--- src/rtl/lsio_led_drv.sv ---
// LSIO LED driver: steady, blink and counted-burst patterns timed by the shared 1 ms tick.
// Burst completion is reported with a single-cycle done pulse.
module lsio_led_drv #(
    parameter int PERIOD_W   = 8,
    parameter int COUNT_W    = 5,
    parameter int ACTIVE_LOW = 0
) (
    input  logic                clk_i,
    input  logic                rst_i,
    input  logic                one_ms_event_i,
    input  logic                cmd_valid_i,
    output logic                cmd_ready_o,
    input  logic [1:0]          cmd_mode_i,
    input  logic [PERIOD_W-1:0] cmd_half_period_i,
    input  logic [COUNT_W-1:0]  cmd_count_i,
    input  logic                abort_i,
    output logic                led_o,
    output logic                busy_o,
    output logic                done_o,
    output logic [COUNT_W-1:0]  pulses_left_o
);

    typedef enum logic [1:0] {S_OFF, S_ON, S_BL_ON, S_BL_OFF} state_t;

    localparam logic [1:0] M_OFF   = 2'd0;
    localparam logic [1:0] M_ON    = 2'd1;
    localparam logic [1:0] M_BLINK = 2'd2;
    localparam logic [1:0] M_BURST = 2'd3;

    localparam logic UNLIT = (ACTIVE_LOW != 0);
    localparam logic LIT   = (ACTIVE_LOW == 0);

    localparam logic [PERIOD_W-1:0] P_ONE = 1;
    localparam logic [COUNT_W-1:0]  C_ONE = 1;

    state_t              state;
    logic                burst;
    logic [PERIOD_W-1:0] hp;
    logic [PERIOD_W-1:0] cnt;
    logic [PERIOD_W-1:0] hp_eff;
    logic                accept;
    logic                blinking;
    logic                phase_end;

    // A running burst locks out new commands until it finishes or is aborted.
    assign cmd_ready_o = ~abort_i & ~burst;
    assign accept      = cmd_valid_i & cmd_ready_o;
    assign hp_eff      = (cmd_half_period_i == '0) ? P_ONE : cmd_half_period_i;
    assign blinking    = (state == S_BL_ON) || (state == S_BL_OFF);
    assign phase_end   = (cnt + P_ONE) == hp;

    always_ff @(posedge clk_i or posedge rst_i) begin
        if (rst_i) begin
            state         <= S_OFF;
            burst         <= 1'b0;
            hp            <= P_ONE;
            cnt           <= '0;
            pulses_left_o <= '0;
            led_o         <= UNLIT;
            busy_o        <= 1'b0;
            done_o        <= 1'b0;
        end else begin
            done_o <= 1'b0;
            if (abort_i) begin
                state         <= S_OFF;
                burst         <= 1'b0;
                cnt           <= '0;
                pulses_left_o <= '0;
                led_o         <= UNLIT;
                busy_o        <= 1'b0;
            end else if (accept) begin
                hp            <= hp_eff;
                cnt           <= '0;
                pulses_left_o <= '0;
                burst         <= 1'b0;
                unique case (cmd_mode_i)
                    M_OFF: begin
                        state  <= S_OFF;
                        led_o  <= UNLIT;
                        busy_o <= 1'b0;
                    end
                    M_ON: begin
                        state  <= S_ON;
                        led_o  <= LIT;
                        busy_o <= 1'b1;
                    end
                    M_BLINK: begin
                        state  <= S_BL_ON;
                        led_o  <= LIT;
                        busy_o <= 1'b1;
                    end
                    M_BURST: begin
                        if (cmd_count_i == '0) begin
                            state  <= S_OFF;
                            led_o  <= UNLIT;
                            busy_o <= 1'b0;
                            done_o <= 1'b1;
                        end else begin
                            state         <= S_BL_ON;
                            led_o         <= LIT;
                            busy_o        <= 1'b1;
                            burst         <= 1'b1;
                            pulses_left_o <= cmd_count_i;
                        end
                    end
                endcase
            end else if (one_ms_event_i && blinking) begin
                if (phase_end) begin
                    cnt <= '0;
                    if (state == S_BL_ON) begin
                        state <= S_BL_OFF;
                        led_o <= UNLIT;
                    end else if (burst && pulses_left_o == C_ONE) begin
                        // last off-phase of the burst closes the pattern
                        state         <= S_OFF;
                        busy_o        <= 1'b0;
                        burst         <= 1'b0;
                        pulses_left_o <= '0;
                        done_o        <= 1'b1;
                    end else begin
                        state <= S_BL_ON;
                        led_o <= LIT;
                        if (burst) begin
                            pulses_left_o <= pulses_left_o - C_ONE;
                        end
                    end
                end else begin
                    cnt <= cnt + P_ONE;
                end
            end
        end
    end

endmodule

--- config.mk ---
export PLATFORM = ihp-sg13g2
export DESIGN_NAME = lsio_led_drv
export DESIGN_NICKNAME = d
export VERILOG_FILES = /design/src/rtl/lsio_led_drv.sv
export SDC_FILE = /design/constraint.sdc
export NUM_CORES = 1
export LEC_CHECK = 0
export ABC_AREA = 1
export BUFFER_PORTS_ARGS = -buffer_cell sg13g2_buf_2
export CAP_MARGIN = 20
export CORE_MARGIN = 18
export CORE_UTILIZATION = 40
export CTS_BUF_LIST = sg13g2_buf_16
export CTS_CLUSTER_SIZE = 6
export DETAILED_ROUTE_END_ITERATION = 12
export GPL_TIMING_DRIVEN = 0
export PLACE_DENSITY_LB_ADDON = 0.12
export SKIP_LAST_GASP = 1
export SLEW_MARGIN = 15
export SYNTH_ARGS = -nofsm -noshare
export SYNTH_HDL_FRONTEND = slang
export SYNTH_SLANG_ARGS = --single-unit
export TNS_END_PERCENT = 20
--- constraint.sdc ---
create_clock -name clk_i -period 2.35 [get_ports clk_i]
set_input_delay 0.1175 -clock clk_i [delete_from_list [all_inputs] [get_ports clk_i]]
set_output_delay 0.1175 -clock clk_i [all_outputs]
set_load 0.1 [all_outputs]
==> impl_metrics.json, run 1 <==
{
  "status": "complete, no violations",
  "min_period_ns": 1.75,
  "dp.cells": 252,
  "tightest_slew_ns": 0.284,
  "yosys-top-cells-area": "dfrbpq_1 (46%), nand2_1 (12%), nand3_1 (6.6%)",
  "die_y_um": 121,
  "routed_wl_um": 5450,
  "dp_slack_ns": 0.588,
  "yosysWarningCount": 1,
  "synth_nets": 234,
  "drt_iter0_markers": 95,
  "cp_max_fo": 8,
  "drv_fanout": 0,
  "min_period_over_period_pct": 74.6,
  "cp-start-kind": "register",
  "rsz0062_at_grt": "false",
  "peakVddDrop_mv": 3.51,
  "max_stage_delay_ns": 0.24,
  "grt_max_degree": 9,
  "power_density_nw_per_um2": 416,
  "well_tap_count": 0,
  "cts_resized": 0,
  "timing_worst_setup_path_type": "reg2reg",
  "cts_sinks": 27,
  "n_antenna_cell": 0,
  "relSlewSlack_pct": 88.7,
  "worst-path-buf-inv": 1,
  "cp.depth": 14,
  "crit_path_end_kind": "register",
  "gr-total-overflow": 0,
  "portBuffers": 28,
  "place_congestion": 0.517,
  "crit_required_ns": 2.37,
  "ys_top_cells_by_count": "nand2_1 (49), inv_1 (28), dfrbpq_1 (27), nand3_1 (21), o21ai_1 (21)",
  "grt_pass1_wl_um": 8820,
  "crit_top_cell": "nand2_1",
  "finClkSkew_ns": 0.00105,
  "cp_slowest_cell": "dfrbpq_1",
  "wl_per_cell_um": 21.1,
  "dieArea_um2": 14700,
  "grtUsageTotal_pct": 5.43,
  "drive_gt1_share_pct": 17.4,
  "seq_area_frac_synth_pct": 45.5,
  "clk_latency_ns": 0.13,
  "drtPass1Iterations": 4,
  "start_util_pct": 41.1,
  "fill_cells": 438,
  "die_x_um": 121,
  "holdBufCountCts": 0,
  "grt_pass1_vias": 1520,
  "io_pins": 29,
  "yosysMostFrequentCell": "nand2_1",
  "fmax_mhz": 571,
  "vias": 1483,
  "worst_slack_ns": 0.598,
  "core_um2": 7070,
  "drv_cap": 0,
  "synth_ff_type": "dfrbpq_1",
  "cp_top_family": "simple AND/OR/NAND/NOR gates",
  "ys_ff_latch": 27,
  "synth_area_um2": 2910,
  "finish.utilization_pct": 49.0,
  "drc": 0,
  "finalSetupViolCount": 0,
  "cts_tree": "built",
  "clkTransAtPathRegs_ns": 0.02,
  "cts_max_level": 2,
  "cts_buffers": 5,
  "post-cts-setup-buffer-count": 0,
  "fin_setup_tns_ns": 0,
  "drt.antenna.violating_nets": 0,
  "rows": 22,
  "cts_root_buffer": "buf_16",
  "place_hpwl_um": 4410,
  "antenna_found_initial": 0,
  "ff2ff_path_depth": 14,
  "syn_area_per_cell_um2": 13.6,
  "netlist.area_leader.share_pct": 45.5,
  "instances_no_fill": 258,
  "cp_cell_sequence": "nand3_1, nor2_2, nand3_1, nand2b_1, nand2_1, nand2_1, nand2_1, nor2_2, nand3_1, nand2_2, buf_1, nand2_2, nand2_1, nand2_1",
  "hold_path_class": "in2reg",
  "avgViaCountPerCell": 5.75,
  "synth_cells": 214,
  "final_nets": 279,
  "synth.distinct_cells": 24,
  "hold_viol_final": 0,
  "synth_largest_area_cell": "dfrbpq_1",
  "power_mw": 1.44,
  "hold_depth": 2,
  "synthToLayoutAreaGrowth_pct": 19.2,
  "cts.path.max_buffers": 2,
  "total_leakage_power_nw": 241,
  "slew_violations": 0,
  "cp_data_arrival_time_ns": 1.77
}
## cell families (layout without fill, tap and decap cells)
kind of cell / after synthesis / in the layout / synth area share [%]
multiplexers: 2 / 2 / 1.25
buffers and inverters: 31 / 75 / 6.24
flip-flops: 27 / 27 / 45.5
AND/OR/NAND/NOR: 118 / 118 / 34.7
AO/OA/AOI/OAI: 33 / 33 / 10.8
XOR/XNOR: 3 / 3 / 1.50
## worst register-to-register path: stages, from the launching register on
cell and delay [ns]:
dfrbpq_1 0.24, nand3_1 0.21, nor2_2 0.11, nand3_1 0.12, nand2b_1 0.08, nand2_1 0.08, nand2_1 0.04, nand2_1 0.06
nor2_2 0.12, nand3_1 0.13, nand2_2 0.06, buf_1 0.17, nand2_2 0.12, nand2_1 0.06, nand2_1 0.04
## routing by layer
layer / wire length (µm) / GRT usage [%] / share of wire (%)
Metal2: 3050 / 14.1 / 56
Metal3: 2280 / 8.31 / 42
Metal4: 122 / 0 / 2.2
Metal5: 0 / 0 / 0
## area by class of cell
class	instances	area (µm²)	share of cell area, %
Buffer	2	21.8	0.628
Inverter	29	160	4.61
Multi-Input combinational cell	156	1400	40.5
Sequential cell	27	1320	38.2
Clock inverter	1	5.44	0.157
Clock buffer	5	227	6.54
Timing Repair Buffer	38	327	9.42
## path summary, 6_finish.rpt
path	to	startpoint	slack (ns)
setup reg to reg	pulses_left_o[3]	cnt[0]	0.60
hold / removal	done_o	abort_i	0.12
min in group asynchronous	cnt[5]	rst_i	0.41
setup / recovery	pulses_left_o[3]	cnt[0]	0.60
max in group asynchronous	cnt[2]	rst_i	1.60
hold reg to reg	busy_o	busy_o	0.30
## through the flow
stage          area (µm²)  hold slack [ns]
4_1_cts              3470            0.119
2_1_floorplan        2910            0.170
3_5_place_dp         3230            0.265
6_report             3470            0.120
3_3_place_gp         3160            0.267
5_1_grt              3470            0.121
## state kept, by name (all words and copies together) (netlist names)
name	cells
hp	8
led_o	1
pulses_left_o	5
state	2
cnt	8
done_o	1
busy_o	1
burst	1
## cell usage in the layout, fill, tap and decap left out, types with 6 or more instances in the layout
| master | count |
|---|---|
| a21oi_1 | 8 |
| buf_1 | 11 |
| buf_2 | 28 |
| dfrbpq_1 | 27 |
| inv_1 | 29 |
| nand2_1 | 49 |
| nand2_2 | 6 |
| nand2b_1 | 7 |
| nand3_1 | 21 |
| nand3b_1 | 6 |
| nor2_1 | 13 |
| o21ai_1 | 21 |
## report_power, final
group	switching, mW	total [mW]	internal (mW)
combinational	0.192	0.271	0.0796
sequential	0.0342	0.727	0.693
clock	0.133	0.444	0.311
(Power assumes the default switching activity.)
==> inputs of run 2 (changes only) <==
Clock period 2.35 ns to 1.75 ns, I/O delays scaled along.
==> run 2 against run 1 <==
Compared with the run above:
- die area stayed put
- wire length is 0.70% lower
- maximum frequency is 11% higher
- critical path depth is 1 lower
- largest power group unchanged
- count of clock-buffer cells in the layout stayed put
- non-clock buffer count is 5 higher
- highest routed layer unchanged
- cell count is 1.9% higher
==> impl_metrics.json, run 2 (synthesis results as in run 1) <==
{
  "min_period_over_period_pct": 89.8,
  "wl_per_cell_um": 20.6,
  "crit_required_ns": 1.77,
  "grt_busiest_layer": "Metal2",
  "avgViaCountPerCell": 5.62,
  "drv_fanout": 0,
  "grtUsagemetal3_pct": 8.31,
  "dieArea_um2": 14700,
  "grt_pass1_vias": 1533,
  "slew_violations": 0,
  "p_seq_share_pct": 50.4,
  "cts_sinks": 27,
  "tightest_slew_ns": 0.277,
  "power.internal_mw": 1.46,
  "synthToLayoutAreaGrowth_pct": 21.0,
  "finClkSkew_ns": 0.000748,
  "clkTransAtPathRegs_ns": 0.02,
  "drive_gt1_share_pct": 19.0,
  "hold_path_class": "in2reg",
  "grt_max_degree": 9,
  "finalSetupViolCount": 0,
  "top_regs": "cnt (8), hp (8), pulses_left_o (5)",
  "place_congestion": 0.517,
  "cp-start-kind": "register",
  "vias": 1477,
  "total_leakage_power_nw": 238,
  "final_nets": 284,
  "cp_max_fo": 8,
  "grt_pass1_wl_um": 8620,
  "start_util_pct": 41.1,
  "p_comb_share_pct": 18.8,
  "finish.utilization_pct": 49.8,
  "die_y_um": 121,
  "p_clk_share_pct": 30.8,
  "status": "complete, no violations",
  "ff_latch_area_um2": 1330,
  "final_common_cell": "nand2_1",
  "antenna_found_initial": 0,
  "n_antenna_cell": 0,
  "multi_input_area_um2": 1410,
  "fmax_mhz": 636,
  "routed_wl_um": 5410,
  "grtUsageTotal_pct": 5.30,
  "cts_root_buffer": "buf_16",
  "die_x_um": 121,
  "drc": 0,
  "grt_util_metal2_pct": 13.5,
  "drtPass1Iterations": 4,
  "worstHoldStart": "abort_i",
  "timing_worst_setup_path_type": "reg2reg",
  "io_pins": 29,
  "place_area_um2": 3240,
  "drt.antenna.violating_nets": 0,
  "cts_max_level": 2,
  "swShare_pct": 24.8,
  "rows": 22,
  "cts_tree": "built",
  "startpoint": "cnt[0]",
  "finalInstanceArea_um2": 3520,
  "min_period_ns": 1.57,
  "fill_cells": 430,
  "peakVddDrop_mv": 11.7,
  "relSlewSlack_pct": 88.9,
  "core_um2": 7070,
  "crit-reg2reg-launch": "cnt[0]",
  "final_cell_mix": "nand2_1 (49), inv_1 (29), buf_2 (29), dfrbpq_1 (25)",
  "gr-total-overflow": 0,
  "power_switching_mw": 0.481,
  "drv_cap": 0,
  "grt.metal4_usage_pct": 0,
  "well_tap_count": 0,
  "cp_data_arrival_time_ns": 1.59,
  "cts_buffers": 5,
  "clk_latency_ns": 0.13,
  "crit_path_end_kind": "register",
  "portBuffers": 28,
  "place_hpwl_um": 4360,
  "drt_iter0_markers": 93,
  "hold_viol_final": 0,
  "power_density_nw_per_um2": 551,
  "cts.path.max_buffers": 2
}
==> run 2: area by class of cell <==
cell class | count | area share [%]
plain buffers | 2 | 0.619
clock buffers | 5 | 6.45
clock inverters | 1 | 0.155
inverters | 29 | 4.54
multi-input cells | 156 | 40.0
flip-flops and latches | 27 | 37.7
repair buffers | 43 | 10.6
==> run 2: repair_timing <==
| action | CTS | global route |
|---|---|---|
| resized for setup | 0 | 5 |
| endpoints found under the setup margin | 5 | 7 |
| gates cloned | 0 | 0 |
| setup buffers | 1 | 4 |
| hold buffers | 0 | 0 |
| pin swaps | 1 | 4 |
==> run 2: power by group through the flow <==
stage	Combinational, mW	Clock, mW	Sequential (mW)
2_1_floorplan	0.157	0	1.10
3_3_place_gp	0.359	0	0.984
3_5_place_dp	0.365	0	0.985
4_1_cts	0.367	0.604	0.979
5_1_grt	0.399	0.624	0.988
6_report	0.365	0.597	0.978
==> run 2: layer usage <==
metal	routed length, µm	part of all wire (%)	vias up
Metal1	-	-	823
Metal2	3050	56	643
Metal3	2300	42	11
Metal4	71	1.3	0
Metal5	0	0	-
==> run 2: path summary, 6_finish.rpt <==
path / slack (ns) / to / cells past startpoint
min in group asynchronous: 0.38 / cnt[5] / 3
min: 0.1 / done_o / 2
max in group asynchronous: 1.03 / cnt[3] / 4
min reg2reg: 0.30 / busy_o / 2
max reg2reg: 0.18 / pulses_left_o[3] / 13
max: 0.18 / pulses_left_o[3] / 13
==> run 2: worst max-delay path, stage by stage, from the launching register on <==
cell and delay, ns:
dfrbpq_2 0.21, nand3_1 0.15, nor2_2 0.11, nand3_1 0.12, nand2_1 0.09, xnor2_1 0.10
nand2_1 0.08, nor2_2 0.10, nand3_1 0.14, nand2_2 0.06, buf_4 0.12, nand2_2 0.09
nand2_1 0.06, nand2_1 0.04
==> run 2: metrics by stage <==
step,power [mW],cells,worst slack [ns],setup TNS [ns],hold WS (ns)
after floorplan,1.26,214,0.286,0,0.140
after global placement,1.34,242,0.0817,0,0.244
after global routing,2.01,263,-0.00154,-0.00154,0.0989
after detailed placement,1.35,252,0.00107,0,0.244
after CTS,1.95,259,0.0392,0,0.0978
final,1.94,263,0.178,0,0.100
==> inputs of run 3 (changes only) <==
==> constraint.sdc (replaced) <==
create_clock -name clk_i -period 1.75 [get_ports clk_i]
set_input_delay 0.4375 -clock clk_i [delete_from_list [all_inputs] [get_ports clk_i]]
set_output_delay 0.4375 -clock clk_i [all_outputs]
set_load 0.1 [all_outputs]
==> run 3 against run 2 <==
Compared with the run above:
- combinational power barely moved
- global-route usage did not move
- critical endpoint is now cnt[0]
- sequential power barely moved
- maximum frequency barely moved
- die area did not move
- utilization fell by 0.10 points
- clock skew barely moved
- flip-flop and latch count did not move
- non-clock buffer count fell by 1
- clock power barely moved
==> impl_metrics.json, run 3 (synthesis results as in run 1) <==
{
  "n_antenna_cell": 0,
  "fill_cells": 431,
  "cts_root_buffer": "buf_16",
  "status": "complete, no violations",
  "dieArea_um2": 14700,
  "cts_sinks": 27,
  "peakVddDrop_mv": 11.7,
  "total_leakage_power_nw": 238,
  "core_um2": 7070,
  "wl_metal2_um": 3030,
  "final_nets": 283,
  "start_util_pct": 41.1,
  "synthToLayoutAreaGrowth_pct": 20.8,
  "routed_wl_um": 5440,
  "wl_metal4_um": 83,
  "hold_viol_final": 0,
  "finish.utilization_pct": 49.7,
  "portBuffers": 28,
  "finalSetupViolCount": 0,
  "dp_slack_ns": -0.0924,
  "top_regs": "cnt (8), hp (8), pulses_left_o (5)",
  "rows": 22,
  "grtUsageTotal_pct": 5.30,
  "avgViaCountPerCell": 5.71,
  "min_period_ns": 1.57,
  "ff_latch_area_um2": 1330,
  "power_density_nw_per_um2": 552,
  "crit-reg2reg-launch": "cnt[0]",
  "drt.antenna.violating_nets": 0,
  "wl_metal3_um": 2320,
  "tightest_slew_ns": 0.278,
  "clkTransAtPathRegs_ns": 0.02,
  "antenna_found_initial": 0,
  "cp_data_arrival_time_ns": 1.58,
  "fmax_mhz": 636,
  "hold_depth": 2,
  "r2r-end": "pulses_left_o[3]",
  "crit_required_ns": 1.76,
  "worst_slack_ns": 0.177,
  "cts.path.max_buffers": 2,
  "rrSetupSlack_ns": 0.18,
  "drt_iter0_markers": 72,
  "timing_worst_setup_path_type": "in2reg",
  "drv_cap": 0,
  "drive_gt1_share_pct": 19.1,
  "holdPathEnd": "busy_o",
  "crit_path_end_kind": "register",
  "cp-start-kind": "input port",
  "grt_pass1_vias": 1533,
  "fin_setup_tns_ns": 0,
  "min_period_over_period_pct": 89.9,
  "io_pins": 29,
  "final_cell_mix": "nand2_1 (49), inv_1 (29), buf_2 (29), dfrbpq_1 (25)",
  "cts_tree": "built",
  "cp_max_fo": 8,
  "whs_ns": 0.295,
  "drtPass1Iterations": 4,
  "vias": 1496,
  "grt_pass1_wl_um": 8620,
  "place_congestion": 0.517,
  "worstHoldStart": "busy_o",
  "holdBufCountCts": 0,
  "die_x_um": 121,
  "final_common_cell": "nand2_1",
  "drv_fanout": 0,
  "wl_per_cell_um": 20.7,
  "place_area_um2": 3240,
  "gr-total-overflow": 0,
  "power_mw": 1.94,
  "instances_no_fill": 262,
  "slew_violations": 0,
  "well_tap_count": 0,
  "clk_latency_ns": 0.13,
  "finClkSkew_ns": 0.000675,
  "grt_max_degree": 9,
  "ff2ff_path_depth": 13,
  "cts_buffers": 5,
  "cts_max_level": 2,
  "rsz0062_at_grt": "true",
  "multi_input_area_um2": 1410,
  "die_y_um": 121,
  "hold_path_class": "reg2reg",
  "dp.cells": 252,
  "finalInstanceArea_um2": 3510,
  "relSlewSlack_pct": 88.9,
  "place_hpwl_um": 4360,
  "drc": 0
}
-- run 3: how the worst max path moves through the flow --
stage | start | endpoint | slack (ns) | cells after the start
2_1_floorplan | abort_i | cnt[0] | 0.05 | 9
3_3_place_gp | cnt[0] | pulses_left_o[2] | 0.08 | 13
3_5_place_dp | abort_i | pulses_left_o[3] | -0.09 | 13
4_1_cts | cnt[0] | pulses_left_o[3] | 0.04 | 14
5_1_grt | cnt[0] | pulses_left_o[3] | -0.007 | 14
6_report | abort_i | cnt[0] | 0.18 | 12
-- run 3: cell type report --
| cell class | instances | area share (%) |
|---|---|---|
| clock buffer | 5 | 6.46 |
| clock inverter | 1 | 0.155 |
| buffer | 2 | 0.620 |
| sequential | 27 | 37.8 |
| timing repair buffer | 42 | 10.4 |
| inverter | 29 | 4.55 |
| multi-input combinational | 156 | 40.1 |
-- run 3: worst max-delay path, stage by stage --
cell and delay (ns):
buf_2 0.07, nor2_2 0.08, nand2_2 0.09, buf_2 0.14
inv_1 0.05, nor2_1 0.06, inv_1 0.13, nor2_1 0.10
inv_1 0.06, buf_1 0.17, nand3_1 0.12, o21ai_1 0.05
-- run 3: power breakdown --
group / switching (mW) / internal (mW)
Sequential: 0.0458 / 0.932
Combinational: 0.257 / 0.109
Clock: 0.178 / 0.418
Total: 0.481 / 1.46
-- run 3: repair_timing --
action | CTS | global route
setup endpoints to repair | 5 | 8
setup buffers | 1 | 3
cloned | 0 | 0
pin swaps | 1 | 4
gates resized for setup | 0 | 5
-- run 3: routing by layer --
metal	GRT usage, %	part of all wire [%]
Metal5	0	0
Metal2	13.5	56
Metal4	0	1.5
Metal3	8.31	43
